`src/rtl/alu_out_stage.sv`:
```
// alu_out_stage: captures one execution-unit result per transaction,
// selected by the decoder's one-hot enables, and buffers it in a 2-entry
// skid FIFO behind a valid/ready handshake. Transactions whose enables
// are not exactly one-hot are dropped, counted and flagged.
//
// Handshake: a transfer happens on a rising CLK edge when valid and ready
// are both high on that edge; valid never drops without a transfer, and
// the payload holds stable while valid is high and ready is low.
// in_ready depends only on the registered count and RST, never on
// out_ready, so there is no combinational path through this stage.
module alu_out_stage #(
    parameter int WIDTH = 16
) (
    input  logic             CLK,
    input  logic             RST,
    input  logic             in_valid,
    output logic             in_ready,
    input  logic             ari_EN,
    input  logic             log_EN,
    input  logic             cmp_EN,
    input  logic             shift_EN,
    input  logic [WIDTH-1:0] ari_out,
    input  logic             ari_carry,
    input  logic [WIDTH-1:0] log_out,
    input  logic [WIDTH-1:0] cmp_out,
    input  logic [WIDTH-1:0] shift_out,
    output logic             out_valid,
    input  logic             out_ready,
    output logic [WIDTH-1:0] alu_out,
    output logic             carry_out,
    output logic [3:0]       unit_flag,
    output logic             err_sticky,
    output logic [7:0]       drop_cnt
);

    // FIFO storage and bookkeeping
    logic [WIDTH-1:0] r_data  [2];
    logic             r_carry [2];
    logic [3:0]       r_tag   [2];
    logic             r_wptr;
    logic             r_rptr;
    logic [1:0]       r_count;

    // Registered copy of the head entry; holds its last value when empty
    logic [WIDTH-1:0] r_alu_out;
    logic             r_carry_out;
    logic [3:0]       r_unit_flag;
    logic             r_err_sticky;
    logic [7:0]       r_drop_cnt;

    logic [3:0]       w_en;
    logic             w_onehot;
    logic             w_accept;
    logic             w_push;
    logic             w_drop;
    logic             w_pop;
    logic [WIDTH-1:0] w_data;
    logic             w_carry;
    logic             w_rptr_nx;
    logic [1:0]       w_count_nx;
    logic [WIDTH-1:0] w_head_data;
    logic             w_head_carry;
    logic [3:0]       w_head_tag;

    assign w_en      = {shift_EN, cmp_EN, log_EN, ari_EN};
    assign w_onehot  = (w_en != 4'd0) && ((w_en & (w_en - 4'd1)) == 4'd0);
    assign in_ready  = !RST && (r_count != 2'd2);
    assign out_valid = (r_count != 2'd0);
    assign w_accept  = in_valid && in_ready;
    assign w_push    = w_accept && w_onehot;
    assign w_drop    = w_accept && !w_onehot;
    assign w_pop     = out_valid && out_ready;

    // Select the unit result and carry for a legal one-hot transaction
    always_comb begin
        w_data  = '0;
        w_carry = 1'b0;
        case (w_en)
            4'b0001: begin
                w_data  = ari_out;
                w_carry = ari_carry;
            end
            4'b0010: w_data = log_out;
            4'b0100: w_data = cmp_out;
            4'b1000: w_data = shift_out;
            default: ;
        endcase
    end

    // Next read pointer, next count and the entry that will be at the head
    always_comb begin
        w_rptr_nx  = w_pop ? ~r_rptr : r_rptr;
        w_count_nx = r_count;
        case ({w_push, w_pop})
            2'b10:   w_count_nx = r_count + 2'd1;
            2'b01:   w_count_nx = r_count - 2'd1;
            default: w_count_nx = r_count;
        endcase
        // A push landing in the slot that becomes the head bypasses storage
        if (w_push && (r_wptr == w_rptr_nx)) begin
            w_head_data  = w_data;
            w_head_carry = w_carry;
            w_head_tag   = w_en;
        end else begin
            w_head_data  = r_data[w_rptr_nx];
            w_head_carry = r_carry[w_rptr_nx];
            w_head_tag   = r_tag[w_rptr_nx];
        end
    end

    // FIFO storage, pointers and count
    always_ff @(posedge CLK) begin
        if (RST) begin
            for (int i = 0; i < 2; i++) begin
                r_data[i]  <= '0;
                r_carry[i] <= 1'b0;
                r_tag[i]   <= 4'd0;
            end
            r_wptr  <= 1'b0;
            r_rptr  <= 1'b0;
            r_count <= 2'd0;
        end else begin
            if (w_push) begin
                r_data[r_wptr]  <= w_data;
                r_carry[r_wptr] <= w_carry;
                r_tag[r_wptr]   <= w_en;
                r_wptr          <= ~r_wptr;
            end
            r_rptr  <= w_rptr_nx;
            r_count <= w_count_nx;
        end
    end

    // Output registers track the head entry whenever the FIFO is non-empty
    always_ff @(posedge CLK) begin
        if (RST) begin
            r_alu_out   <= '0;
            r_carry_out <= 1'b0;
            r_unit_flag <= 4'd0;
        end else if (w_count_nx != 2'd0) begin
            r_alu_out   <= w_head_data;
            r_carry_out <= w_head_carry;
            r_unit_flag <= w_head_tag;
        end
    end

    // Illegal-enable error flag and saturating drop counter
    always_ff @(posedge CLK) begin
        if (RST) begin
            r_err_sticky <= 1'b0;
            r_drop_cnt   <= 8'd0;
        end else if (w_drop) begin
            r_err_sticky <= 1'b1;
            if (r_drop_cnt != 8'hFF) begin
                r_drop_cnt <= r_drop_cnt + 8'd1;
            end
        end
    end

    assign alu_out    = r_alu_out;
    assign carry_out  = r_carry_out;
    assign unit_flag  = r_unit_flag;
    assign err_sticky = r_err_sticky;
    assign drop_cnt   = r_drop_cnt;

endmodule

```
`config.mk`:
```
export PLATFORM = asap7
export DESIGN_NAME = alu_out_stage
export DESIGN_NICKNAME = d
export VERILOG_FILES = /design/src/rtl/alu_out_stage.sv
export SDC_FILE = /design/constraint.sdc
export NUM_CORES = 1
export LEC_CHECK = 0
export BUFFER_PORTS_ARGS = -buffer_cell BUFx3_ASAP7_75t_R
export CAP_MARGIN = 5
export CORE_ASPECT_RATIO = 1.4
export CORE_MARGIN = 1.2
export CORE_UTILIZATION = 30
export CORNER = TC
export DETAILED_ROUTE_END_ITERATION = 16
export HOLD_SLACK_MARGIN = 12.0
export PLACE_DENSITY = 0.5
export REMOVE_ABC_BUFFERS = 1
export SYNTH_ARGS = -nofsm -noshare
export SYNTH_HDL_FRONTEND = slang
export SYNTH_SLANG_ARGS = --single-unit
```
`constraint.sdc`:
```
# times in ps, capacitances in fF
create_clock -name CLK -period 410 [get_ports CLK]
set_input_delay 61.5 -clock CLK [delete_from_list [all_inputs] [get_ports CLK]]
set_output_delay 61.5 -clock CLK [all_outputs]
set_load 1 [all_outputs]
```
==> results of run 1 <==
critical path, stage by stage (launching register included):
cell      delay, ps
DFFHQNx1         76
INVx1            29
OA21x2           33
OA211x2          47
BUFx3            35
NAND2x2          15
BUFx3            51
NOR2x1           25
AO21x1           25
per-stage QoR:
stage	cell area, um2	std cells	hold slack (ps)	setup slack, ps	power [mW]
floorplan	59.7	430	56.2	-104	0.347
global placement	73.7	673	61.8	30.6	0.397
detailed placement	73.7	673	61.0	27.9	0.397
CTS	75.2	688	27.3	62.5	0.524
global route	75.2	688	27.0	49.6	0.538
finish	75.2	688	29.7	63.0	0.520
kinds of logic (layout without fill, tap and decap cells):
group	after synthesis	in the layout
xor+xnor	6	6
simple gates	98	98
flops	76	76
buf+inv	82	172
compound gates	210	210
final timing paths:
kind	slack [ps]	from	cells after the start	to
worst min-delay path	30	out_ready	3	r_count[1]
worst max register to register	63	r_count[0]	8	r_carry[0]
worst max-delay path	63	r_count[0]	8	r_carry[0]
worst min register to register	61	alu_out[3]	1	alu_out[3]
Yosys cell counts, types with 9 or more instances:
master    count  share of area
AND2x2       31          0.043
AND3x1       11          0.015
AND4x1       16          0.026
AO21x1       38          0.053
AO221x1      18          0.042
AO22x1       16          0.033
AOI21x1      22          0.041
AOI221x1     20          0.065
BUFx2        29          0.033
BUFx3         9          0.012
DFFHQNx1     76           0.35
INVx1        38          0.026
NOR2x1       16          0.022
OA21x2       44          0.071
OAI21x1      42          0.078
layer usage:
metal	vias up	wire length, um	global-route usage
M1	1877	-	-
M2	2688	620	0.149
M3	235	814	0.144
M4	82	102	0.0187
M5	0	83	0.0269
M6	0	0	0
M7	-	0	0
flip-flops by register name, indices dropped and copies added, names as in the netlist:
register,count
r_count,2
drop_cnt,8
carry_out,1
err_sticky,1
r_rptr,1
r_wptr,1
r_carry,2
unit_flag,4
alu_out,16
r_tag,8
r_data,32
area by class of cell:
class	count	area, um2
fillers	1049	132
well taps	126	3.67
flip-flops and latches	76	22.2
clock buffers	14	1.41
multi-input cells	314	35.7
clock inverters	1	0.0729
repair buffers	117	10.4
inverters	40	1.78
power groups by stage:
stage / Combinational, mW / Clock (mW) / Sequential, mW
2_1_floorplan: 0.0901 / 0 / 0.257
3_3_place_gp: 0.138 / 0 / 0.259
3_5_place_dp: 0.139 / 0 / 0.259
4_1_cts: 0.139 / 0.135 / 0.249
5_1_grt: 0.145 / 0.142 / 0.250
6_report: 0.138 / 0.133 / 0.249
==> impl_summary.txt, run 1 <==
----------------------------------------------------
[Die]
  Cell Rows ... 63
  Die Footprint ... 287 um2
  Io pins ... 105
  Standard cell core area ... 208 um2
  Vertical die dimension ... 19.6 um
  Starting Density ... 0.304
  Chip width ... 14.7 um

[Route]
  Starting DRC count in detailed routing ... 139
  Total number of vias ... 4882
  Post-route ant nets ... 0
  Average wire length per cell after detail routing ... 2.35 um
  Vias per Instance ... 7.10
  Pre-antenna DRT Iters ... 4
  Routed Wire Length ... 1620 um
  DRC viols ... 0

[Timing]
  Headroom to the max-slew limit ... 0.318
  Minimum clock period after layout ... 347 ps
  Setup repair after global routing missed its margin ... no
  Total count of hold-check failures in the final report ... 0
  Max Transition Viols Final ... 0
  Final sum of negative setup slack ... 0 ps
  Total of endpoints with negative setup slack in the final report ... 0
  Max Freq ... 2880 MHz
  Slew at the pin closest to its max-slew limit ... 218 ps
  Worst clock skew ... 3.55 ps
  Final clock period utilization by the worst path ... 0.846

[Final layout]
  # nets final ... 631
  Count of inserted antenna diode cells ... 0
  Final Core Density ... 0.362
  Area growth from synthesis to layout ... 19.1%
  Share of layout cells above drive strength 1 ... 0.406
  Leading cell type in the layout, fill and taps excluded ... BUFx3
  Most frequent cells in the layout ... 115 x BUFx3, 76 x DFFHQNx1, 44 x OA21x2, 42 x OAI21x1

[Worst setup path]
  CP Max Fanout ... 24
  Critical Path Source Type ... flop
  WP data arrival ... 407 ps
  Data required time at the worst endpoint ... 470 ps
  Classification of the worst setup path ... flop to flop
  Crit path capture type ... flop

[Power]
  Leakage component of the power ... 69.5 nW
  Share of total power in the clock network ... 0.256
  Switching power summed over all nets ... 151 uW
  Proportion of total power due to net switching ... 0.291
  Combinational group share of total power ... 0.265
  Internal power component ... 368 uW
  Total power divided by cell area ... 6910 nW/um2
  Sequential Power Share ... 0.480
  Maximum vdd drop ... 0.00147 V

[Global route]
  Vias in the first global route ... 4660
  Global-route usage over all layers ... 0.0696
  Largest net degree at the start of global routing ... 69
  Global-route wire length before repair ... 2480 um
  Total gr overflow ... 0

[Outcome]
  Outcome ... complete, no violations

[Clocking]
  Clock latency on the worst-skew pair ... 64 ps
  Max Buffers Root-to-Sink ... 2
  Clock buffer count from CTS ... 9
  CTS Root Cell ... BUFx4
  Deepest level of the CTS H-tree ... 3
  CTS Hold Bufs ... 0
  Clock tree from TritonCTS ... done
  Total number of clock tree sinks ... 76
  # resized after CTS ... 0
  Clock transition at the registers of the reported paths ... 23 ps
  Post-CTS Repair Setup Buffers ... 0

[Synth]
  Simple-gate share of the synthesized area ... 0.143
  Largest family of logic cells by synthesized area ... compound AO/OA/AOI/OAI gates
  Netlist area before placement ... 63.1 um2
  Post-synthesis xor/xnor area fraction ... 0.0152
  Area fraction in compound gates after synthesis ... 0.407
  Count of synthesis-stage warnings from yosys ... 1
  Fraction of the mapped netlist area in adder cells ... 0
  Post-Syn Instances ... 472
  Share of flip-flops with an asynchronous set or reset ... 0
  Synth Flop Type ... DFFHQNx1
  Sequential-to-total area share from yosys stat ... 0.351
  Average footprint of a synthesized cell ... 0.134 um2
  Unique cell type count in the Yosys netlist ... 32
  Post-synthesis register bit count ... 76

[Flow run]
  Max-cap violations ... 0

[Placement]
  DP Wirelength ... 1170 um
  Number of port buffers ... 104
  Routability Congestion ... 0.527

[Min path]
  Worst hold path class ... input pin to flop

----------------------------------------------------
Note: power is estimated with default switching activity, not from simulation.
==> run 2, diff against run 1 <==
--- a/config.mk
+++ b/config.mk
@@ -5,6 +5,7 @@
 export SDC_FILE = /design/constraint.sdc
 export NUM_CORES = 1
 export LEC_CHECK = 0
+export ABC_AREA = 1
 export BUFFER_PORTS_ARGS = -buffer_cell BUFx3_ASAP7_75t_R
 export CAP_MARGIN = 5
 export CORE_ASPECT_RATIO = 1.4
@@ -13,7 +14,7 @@
 export CORNER = TC
 export DETAILED_ROUTE_END_ITERATION = 16
 export HOLD_SLACK_MARGIN = 12.0
-export PLACE_DENSITY = 0.5
+export PLACE_DENSITY = 0.49
 export REMOVE_ABC_BUFFERS = 1
 export SYNTH_ARGS = -nofsm -noshare
 export SYNTH_HDL_FRONTEND = slang
==> constraint.sdc (replaced) <==
# times in ps, capacitances in fF
create_clock -name CLK -period 350 [get_ports CLK]
set_input_delay 52.5 -clock CLK [delete_from_list [all_inputs] [get_ports CLK]]
set_output_delay 52.5 -clock CLK [all_outputs]
set_load 1 [all_outputs]
==> impl_summary.txt, run 2 <==
----------------------------------------------------
[Outcome]
  Outcome ... complete, no violations

[Worst setup path]
  CP Max Fanout ... 14 (-42%)
  Register-to-register setup slack ... 16 ps (-47 ps)
  Crit path capture type ... flop
  R2r endpoint ... alu_out[9]
  Critical Path Source Type ... flop
  Launch instance of the worst register-to-register path ... r_count[1]
  WP data arrival ... 384 ps (-23 ps)
  Data required time at the worst endpoint ... 401 ps (-70 ps)
  FF-to-FF path depth ... 9 (+1)
  Classification of the worst setup path ... flop to flop

[Synth]
  Synth cell count leaders ... 124 x NAND2x1, 85 x INVx1, 76 x DFFHQNx1, 56 x OAI21x1
  Sequential-to-total area share from yosys stat ... 0.302 (-0.0486)
  Synth Flop Type ... DFFHQNx1
  Average footprint of a synthesized cell ... 0.124 um2 (-7.0%)
  Post-Syn Instances ... 589 (+25%)
  Unique cell type count in the Yosys netlist ... 26 (-19%)
  Netlist area before placement ... 73.3 um2 (+16%)
  Most used standard cell by instance count after synthesis ... NAND2x1
  Ranking of synthesized cells by area ... DFFHQNx1 30%, NAND2x1 15%, NAND3x1 9.2%
  Share of flip-flops with an asynchronous set or reset ... 0 (unchanged)
  Count of synthesis-stage warnings from yosys ... 1 (unchanged)
  Cell taking the most area after synthesis ... DFFHQNx1
  Post-synth top area share ... 0.302 (-0.0486)
  Post-synthesis register bit count ... 76 (unchanged)

[Clocking]
  CTS Root Cell ... BUFx4
  Clock transition at the registers of the reported paths ... 26 ps (+3 ps)
  Clock latency on the worst-skew pair ... 66 ps (+3 ps)
  Total number of clock tree sinks ... 76 (unchanged)
  Clock tree from TritonCTS ... done
  Post-CTS Repair Setup Buffers ... 0 (unchanged)
  Max Buffers Root-to-Sink ... 2 (unchanged)
  Deepest level of the CTS H-tree ... 3 (unchanged)
  Clock buffer count from CTS ... 9 (unchanged)

[Timing]
  Headroom to the max-slew limit ... 0.578 (+0.259)
  Setup repair after global routing missed its margin ... no
  Slack of the critical path ... 16.4 ps (-46.6 ps)
  Final clock period utilization by the worst path ... 0.953 (+0.107)
  Max Freq ... 3000 MHz (+4.0%)
  Total of endpoints with negative setup slack in the final report ... 0 (unchanged)
  Max Transition Viols Final ... 0 (unchanged)
  Total count of hold-check failures in the final report ... 0 (unchanged)
  Worst clock skew ... 3.96 ps (+0.412 ps)
  Minimum clock period after layout ... 334 ps (-13.4 ps)
  Slew at the pin closest to its max-slew limit ... 135 ps (-83.0 ps)

[Final layout]
  Share of layout cells above drive strength 1 ... 0.249 (-0.157)
  Top register by number of flip-flops ... r_data
  Final cell area excluding filler cells ... 87.3 um2 (+16%)
  Final Core Density ... 0.368 (+0.00547)
  Leading cell type in the layout, fill and taps excluded ... NAND2x1
  # nets final ... 759 (+20%)
  Most frequent cells in the layout ... 124 x NAND2x1, 119 x BUFx3, 85 x INVx1, 75 x DFFHQNx1, 56 x OAI21x1
  Count of inserted antenna diode cells ... 0 (unchanged)
  Number of flip-flops in the largest register ... 32 (unchanged)
  Area growth from synthesis to layout ... 19.1% (about the same)

[Placement]
  Number of port buffers ... 104 (unchanged)
  Dpl ws ... 10.5 ps (-17.4 ps)
  DP Wirelength ... 1280 um (+9.4%)
  Routability Congestion ... 0.522 (-0.93%)
  DP Area ... 85.5 um2 (+16%)

[Die]
  Cell Rows ... 67 (+6.3%)
  Chip width ... 15.6 um (+6.5%)
  Die Footprint ... 326 um2 (+14%)
  Vertical die dimension ... 20.9 um (+6.8%)
  Io pins ... 105 (unchanged)
  Starting Density ... 0.309 (+0.00459)
  Standard cell core area ... 237 um2 (+14%)

[Route]
  Routed M3 length ... 854 um (+4.9%)
  M2 layer wirelength in the final routing ... 680 um (+9.7%)
  M4 WL ... 106 um (+3.9%)
  Average wire length per cell after detail routing ... 2.07 um (-12%)
  Starting DRC count in detailed routing ... 64 (-54%)
  Vias per Instance ... 6.48 (-8.7%)
  Total number of vias ... 5345 (+9.5%)
  Routed Wire Length ... 1710 um (+5.6%)
  Post-route ant nets ... 0 (unchanged)
  DRC viols ... 0 (unchanged)
  Pre-antenna DRT Iters ... 4 (unchanged)

[Power]
  Total power divided by cell area ... 8610 nW/um2 (+25%)
  Leakage component of the power ... 79.0 nW (+14%)
  Maximum vdd drop ... 0.00341 V (+130%)

[Min path]
  Worst hold path class ... input pin to flop
  Hold Path End ... r_tag[1][3]
  Worst Hold Launch ... shift_EN
  Number of cells on the worst hold path ... 2 (-1)

[Flow run]
  Max-cap violations ... 0 (unchanged)

[Global route]
  Vias in the first global route ... 5338 (+15%)
  Global-route usage over all layers ... 0.0658 (-0.00385)
  Largest net degree at the start of global routing ... 42 (-39%)
  Total gr overflow ... 0 (unchanged)
  Global-route wire length before repair ... 2700 um (+8.9%)

----------------------------------------------------
==> run 2: cell types whose count changed in the layout (fill, tap and decap cells not counted), sizes merged, moves of 14 or more <==
cell	delta
NAND2	+120
INV	+54
OA21	-43
AO32	+42
NAND3	+41
AO21	-38
AOI22	+32
AND2	-29
AOI221	-20
AO221	-18
AND4	-16
AO22	-16
OAI21	+14
==> run 2: kinds of logic (layout without fill, tap and decap cells) <==
group                  after synthesis  after routing  synth area share
AND/OR/NAND/NOR                    199            199             0.286
flip-flops                          76             76             0.302
AO/OA/AOI/OAI                      169            169             0.284
buffers and inverters              135            237             0.107
XOR/XNOR                            10             10            0.0219
==> run 2: layout make-up <==
class	count	area (um2)
tap	134	3.91
inverter	89	3.98
timing repair buffer	132	12.2
multi-input combinational	378	43.4
fill	1201	150
clock inverter	6	0.583
clock buffer	10	1.04
sequential	76	22.2
==> run 2: per-stage QoR <==
step	power [mW]	TNS [ps]	std cells	hold WS [ps]
2_1_floorplan	0.489	-5969	543	47.2
3_3_place_gp	0.598	0	808	53.4
3_5_place_dp	0.600	0	808	53.8
4_1_cts	0.760	0	825	17.6
5_1_grt	0.780	0	825	16.3
6_report	0.752	0	825	21.2
==> run 2: how the worst max path moves through the flow <==
| stage | start | endpoint |
|---|---|---|
| 6_report | r_count[1] | alu_out[9] |
| 5_1_grt | r_count[1] | alu_out[12] |
| 4_1_cts | r_count[1] | r_data[0][2] |
| 3_5_place_dp | r_count[1] | r_data[0][12] |
| 3_3_place_gp | r_count[1] | r_data[0][13] |
| 2_1_floorplan | r_wptr | alu_out[0] |
==> run 2: layer usage <==
layer  vias to the layer above  part of all wire  global-route usage
M1                        2164                 -                   -
M2                        2887              0.40               0.138
M3                         228              0.50               0.138
M4                          66             0.062              0.0179
M5                           0             0.039              0.0242
M6                           0                 0                   0
M7                           -                 0                   0
==> run 2: report_power, final <==
part / total, mW / switching, mW / internal [mW]
Combinational: 0.309 / 0.217 / 0.0917
Sequential: 0.276 / 0.00661 / 0.270
Clock: 0.166 / 0.105 / 0.0616
==> run 2: worst max-delay path, stage by stage, from the launching register on <==
cell and delay, ps:
DFFHQNx1 77, NAND2x2 30, AND2x2 39, INVx1 23, NOR3x1 32, OAI21x1 17
NAND2x1 17, BUFx3 43, NAND3x1 18, AOI21x1 14
==> run 2: timing repair <==
item / in CTS / in global routing
hold buffers: 1 / 0
setup endpoints to repair: 0 / 22
endpoints found under the hold margin: 2 / 0
resized for setup: 0 / 2
==> run 3, diff against run 2 <==
--- a/config.mk
+++ b/config.mk
@@ -8,7 +8,7 @@
 export ABC_AREA = 1
 export BUFFER_PORTS_ARGS = -buffer_cell BUFx3_ASAP7_75t_R
 export CAP_MARGIN = 5
-export CORE_ASPECT_RATIO = 1.4
+export CORE_ASPECT_RATIO = 1.5
 export CORE_MARGIN = 1.2
 export CORE_UTILIZATION = 30
 export CORNER = TC
==> impl_summary.txt, run 3 (synthesis gave the netlist of run 2 again) <==
----------------------------------------------------
[Outcome]
  Outcome ... complete, no violations

[Placement]
  Dpl ws ... 15.7 ps (+5.20 ps)
  DP Wirelength ... 1300 um (+1.2%)
  DP Area ... 85.5 um2 (unchanged)
  Routability Congestion ... 0.529 (+1.3%)
  Number of port buffers ... 104 (unchanged)

[Die]
  Vertical die dimension ... 21.5 um (+3.1%)
  Cell Rows ... 70 (+4.5%)
  Io pins ... 105 (unchanged)
  Starting Density ... 0.306 (-0.00317)
  Die Footprint ... 327 um2 (+0.15%)
  Standard cell core area ... 240 um2 (+1.0%)
  Chip width ... 15.2 um (-2.9%)

[Worst setup path]
  Data required time at the worst endpoint ... 401 ps (about the same)
  WP data arrival ... 382 ps (-2 ps)
  Gate family responsible for the most delay along the worst path ... simple AND/OR/NAND/NOR gates
  Cell type of the slowest stage on the worst timing path ... DFFHQNx1
  Worst stage delay on the critical path ... 80 ps (+3 ps)
  R2r endpoint ... r_data[0][13]
  Critical Path Source Type ... flop
  CP Max Fanout ... 21 (+7)
  Register-to-register setup slack ... 19 ps (+2 ps)
  Buffers and inverters on the worst path ... 1 (-1)
  Critical-path cell list ... AOI21x1, NAND2x2, INVx3, NAND2x2, NOR2x1, NOR2x1, AO32x1
  Crit path depth ... 7 (-2)
  Crit path capture type ... flop
  FF-to-FF path depth ... 7 (-2)
  Launch instance of the worst register-to-register path ... r_count[0]
  Classification of the worst setup path ... flop to flop

[Final layout]
  Final cell area excluding filler cells ... 88.4 um2 (+1.3%)
  Number of flip-flops in the largest register ... 32 (unchanged)
  Layout fillers ... 1215 (+1.2%)
  Final Core Density ... 0.369 (+0.000903)
  Top register by number of flip-flops ... r_data
  Leading cell type in the layout, fill and taps excluded ... BUFx3
  Most frequent cells in the layout ... 127 x BUFx3, 124 x NAND2x1, 85 x INVx1, 76 x DFFHQNx1, 56 x OAI21x1
  Share of layout cells above drive strength 1 ... 0.249 (+0.000365)
  Area growth from synthesis to layout ... 20.6%
  Count of inserted antenna diode cells ... 0 (unchanged)
  # nets final ... 762 (+0.40%)

[Route]
  M4 WL ... 115 um (+8.5%)
  Starting DRC count in detailed routing ... 94 (+47%)
  Total number of vias ... 5387 (+0.79%)
  Pre-antenna DRT Iters ... 4 (unchanged)
  Post-route ant nets ... 0 (unchanged)
  DRC viols ... 0 (unchanged)
  M2 layer wirelength in the final routing ... 632 um (-7.1%)
  Routed Wire Length ... 1690 um (-1.4%)
  Average wire length per cell after detail routing ... 2.02 um (-2.5%)
  Vias per Instance ... 6.46 (-0.30%)
  Routed M3 length ... 880 um (+3.0%)

[Power]
  Proportion of total power due to net switching ... 0.385 (-0.0526)
  Internal power component ... 514 uW (+22%)
  Switching power summed over all nets ... 321 uW (-2.2%)
  Leakage component of the power ... 80.3 nW (+1.6%)
  Combinational group share of total power ... 0.370 (-0.041)
  Share of total power in the clock network ... 0.301 (+0.080)
  Sequential Power Share ... 0.329 (-0.039)
  Maximum vdd drop ... 0.00368 V (+7.7%)
  Total power divided by cell area ... 9450 nW/um2 (+9.8%)
  Total Power ... 836 uW (+11%)

[Clocking]
  Max Buffers Root-to-Sink ... 2 (unchanged)
  Clock transition at the registers of the reported paths ... 29 ps (+3 ps)
  CTS Root Cell ... BUFx4
  Clock tree from TritonCTS ... done
  Clock latency on the worst-skew pair ... 67 ps (about the same)
  # resized after CTS ... 0 (unchanged)
  Total number of clock tree sinks ... 76 (unchanged)
  Deepest level of the CTS H-tree ... 3 (unchanged)
  Clock buffer count from CTS ... 9 (unchanged)

[Timing]
  Minimum clock period after layout ... 331 ps (-2.27 ps)
  Slew at the pin closest to its max-slew limit ... 132 ps (-3.31 ps)
  Max Freq ... 3020 MHz (+0.69%)
  Total count of hold-check failures in the final report ... 0 (unchanged)
  Total of endpoints with negative setup slack in the final report ... 0 (unchanged)
  Headroom to the max-slew limit ... 0.588 (+0.0103)
  Worst clock skew ... 5.52 ps (+1.56 ps)
  Final clock period utilization by the worst path ... 0.947 (-0.00650)
  Slack of the critical path ... 18.6 ps (+2.27 ps)
  Max Transition Viols Final ... 0 (unchanged)
  Setup repair after global routing missed its margin ... no

[Min path]
  Number of cells on the worst hold path ... 2 (unchanged)
  Hold Path End ... r_tag[0][2]
  Worst Hold Launch ... cmp_EN
  Worst hold path class ... input pin to flop

[Global route]
  Global-route wire length before repair ... 2690 um (-0.55%)
  Vias in the first global route ... 5427 (+1.7%)
  Largest net degree at the start of global routing ... 33 (-21%)
  Global-route usage over all layers ... 0.0649 (-0.000836)
  Total gr overflow ... 0 (unchanged)

[Flow run]
  Max-cap violations ... 0 (unchanged)

----------------------------------------------------
-- run 3: changes by cell type in the layout (fill, tap and decap cells not counted), moves of 2 or more --
cell and delta:
BUFx2 +2, BUFx6f -6, BUFx24 +3, INVx5 -2, INVx3 -2, BUFx3 +8
-- run 3: worst max path at each step --
stage                           from             to  slack [ps]
after floorplan               r_wptr     alu_out[0]        -208
after global placement           RST  r_data[0][15]          23
final                     r_count[0]  r_data[0][13]          19
after global routing      r_count[0]   r_data[0][9]           2
after CTS                 r_count[0]   r_data[0][2]          19
after detailed placement         RST  r_data[0][13]          16
-- run 3: metal layers --
metal | vias up | track usage | share of wire
M1 | 2170 | - | -
M2 | 2928 | 0.130 | 0.37
M3 | 240 | 0.144 | 0.52
M4 | 49 | 0.0167 | 0.068
M5 | 0 | 0.0226 | 0.034
M6 | 0 | 0 | 0
M7 | - | 0 | 0
-- run 3: power groups by stage --
stage / clock [mW] / sequential (mW) / combinational [mW]
6_report: 0.251 / 0.275 / 0.309
5_1_grt: 0.264 / 0.276 / 0.325
2_1_floorplan: 0 / 0.289 / 0.199
4_1_cts: 0.255 / 0.275 / 0.313
3_3_place_gp: 0 / 0.286 / 0.310
3_5_place_dp: 0 / 0.286 / 0.312
-- run 3: through the flow --
stage / TNS [ps] / cells / hold slack (ps)
finish: 0 / 834 / 18.6
global route: 0 / 834 / 16.2
CTS: 0 / 834 / 17.6
detailed placement: 0 / 816 / 54.9
global placement: 0 / 816 / 53.3
floorplan: -5969 / 543 / 47.2
-- run 3: area by class of cell --
cell class / count / area, um2 / area share
Multi-Input combinational cell: 378 / 43.3 / 0.490
Tap cell: 140 / 4.08 / 0.0462
Sequential cell: 76 / 22.2 / 0.251
Timing Repair Buffer: 135 / 12.1 / 0.137
Clock buffer: 15 / 2.62 / 0.0297
Clock inverter: 1 / 0.117 / 0.00132
Inverter: 89 / 3.98 / 0.0450
-- run 3: what timing repair did --
action / in CTS / in global routing
setup buffers: 0 / 0
hold buffers: 2 / 0
hold endpoints to repair: 9 / 0
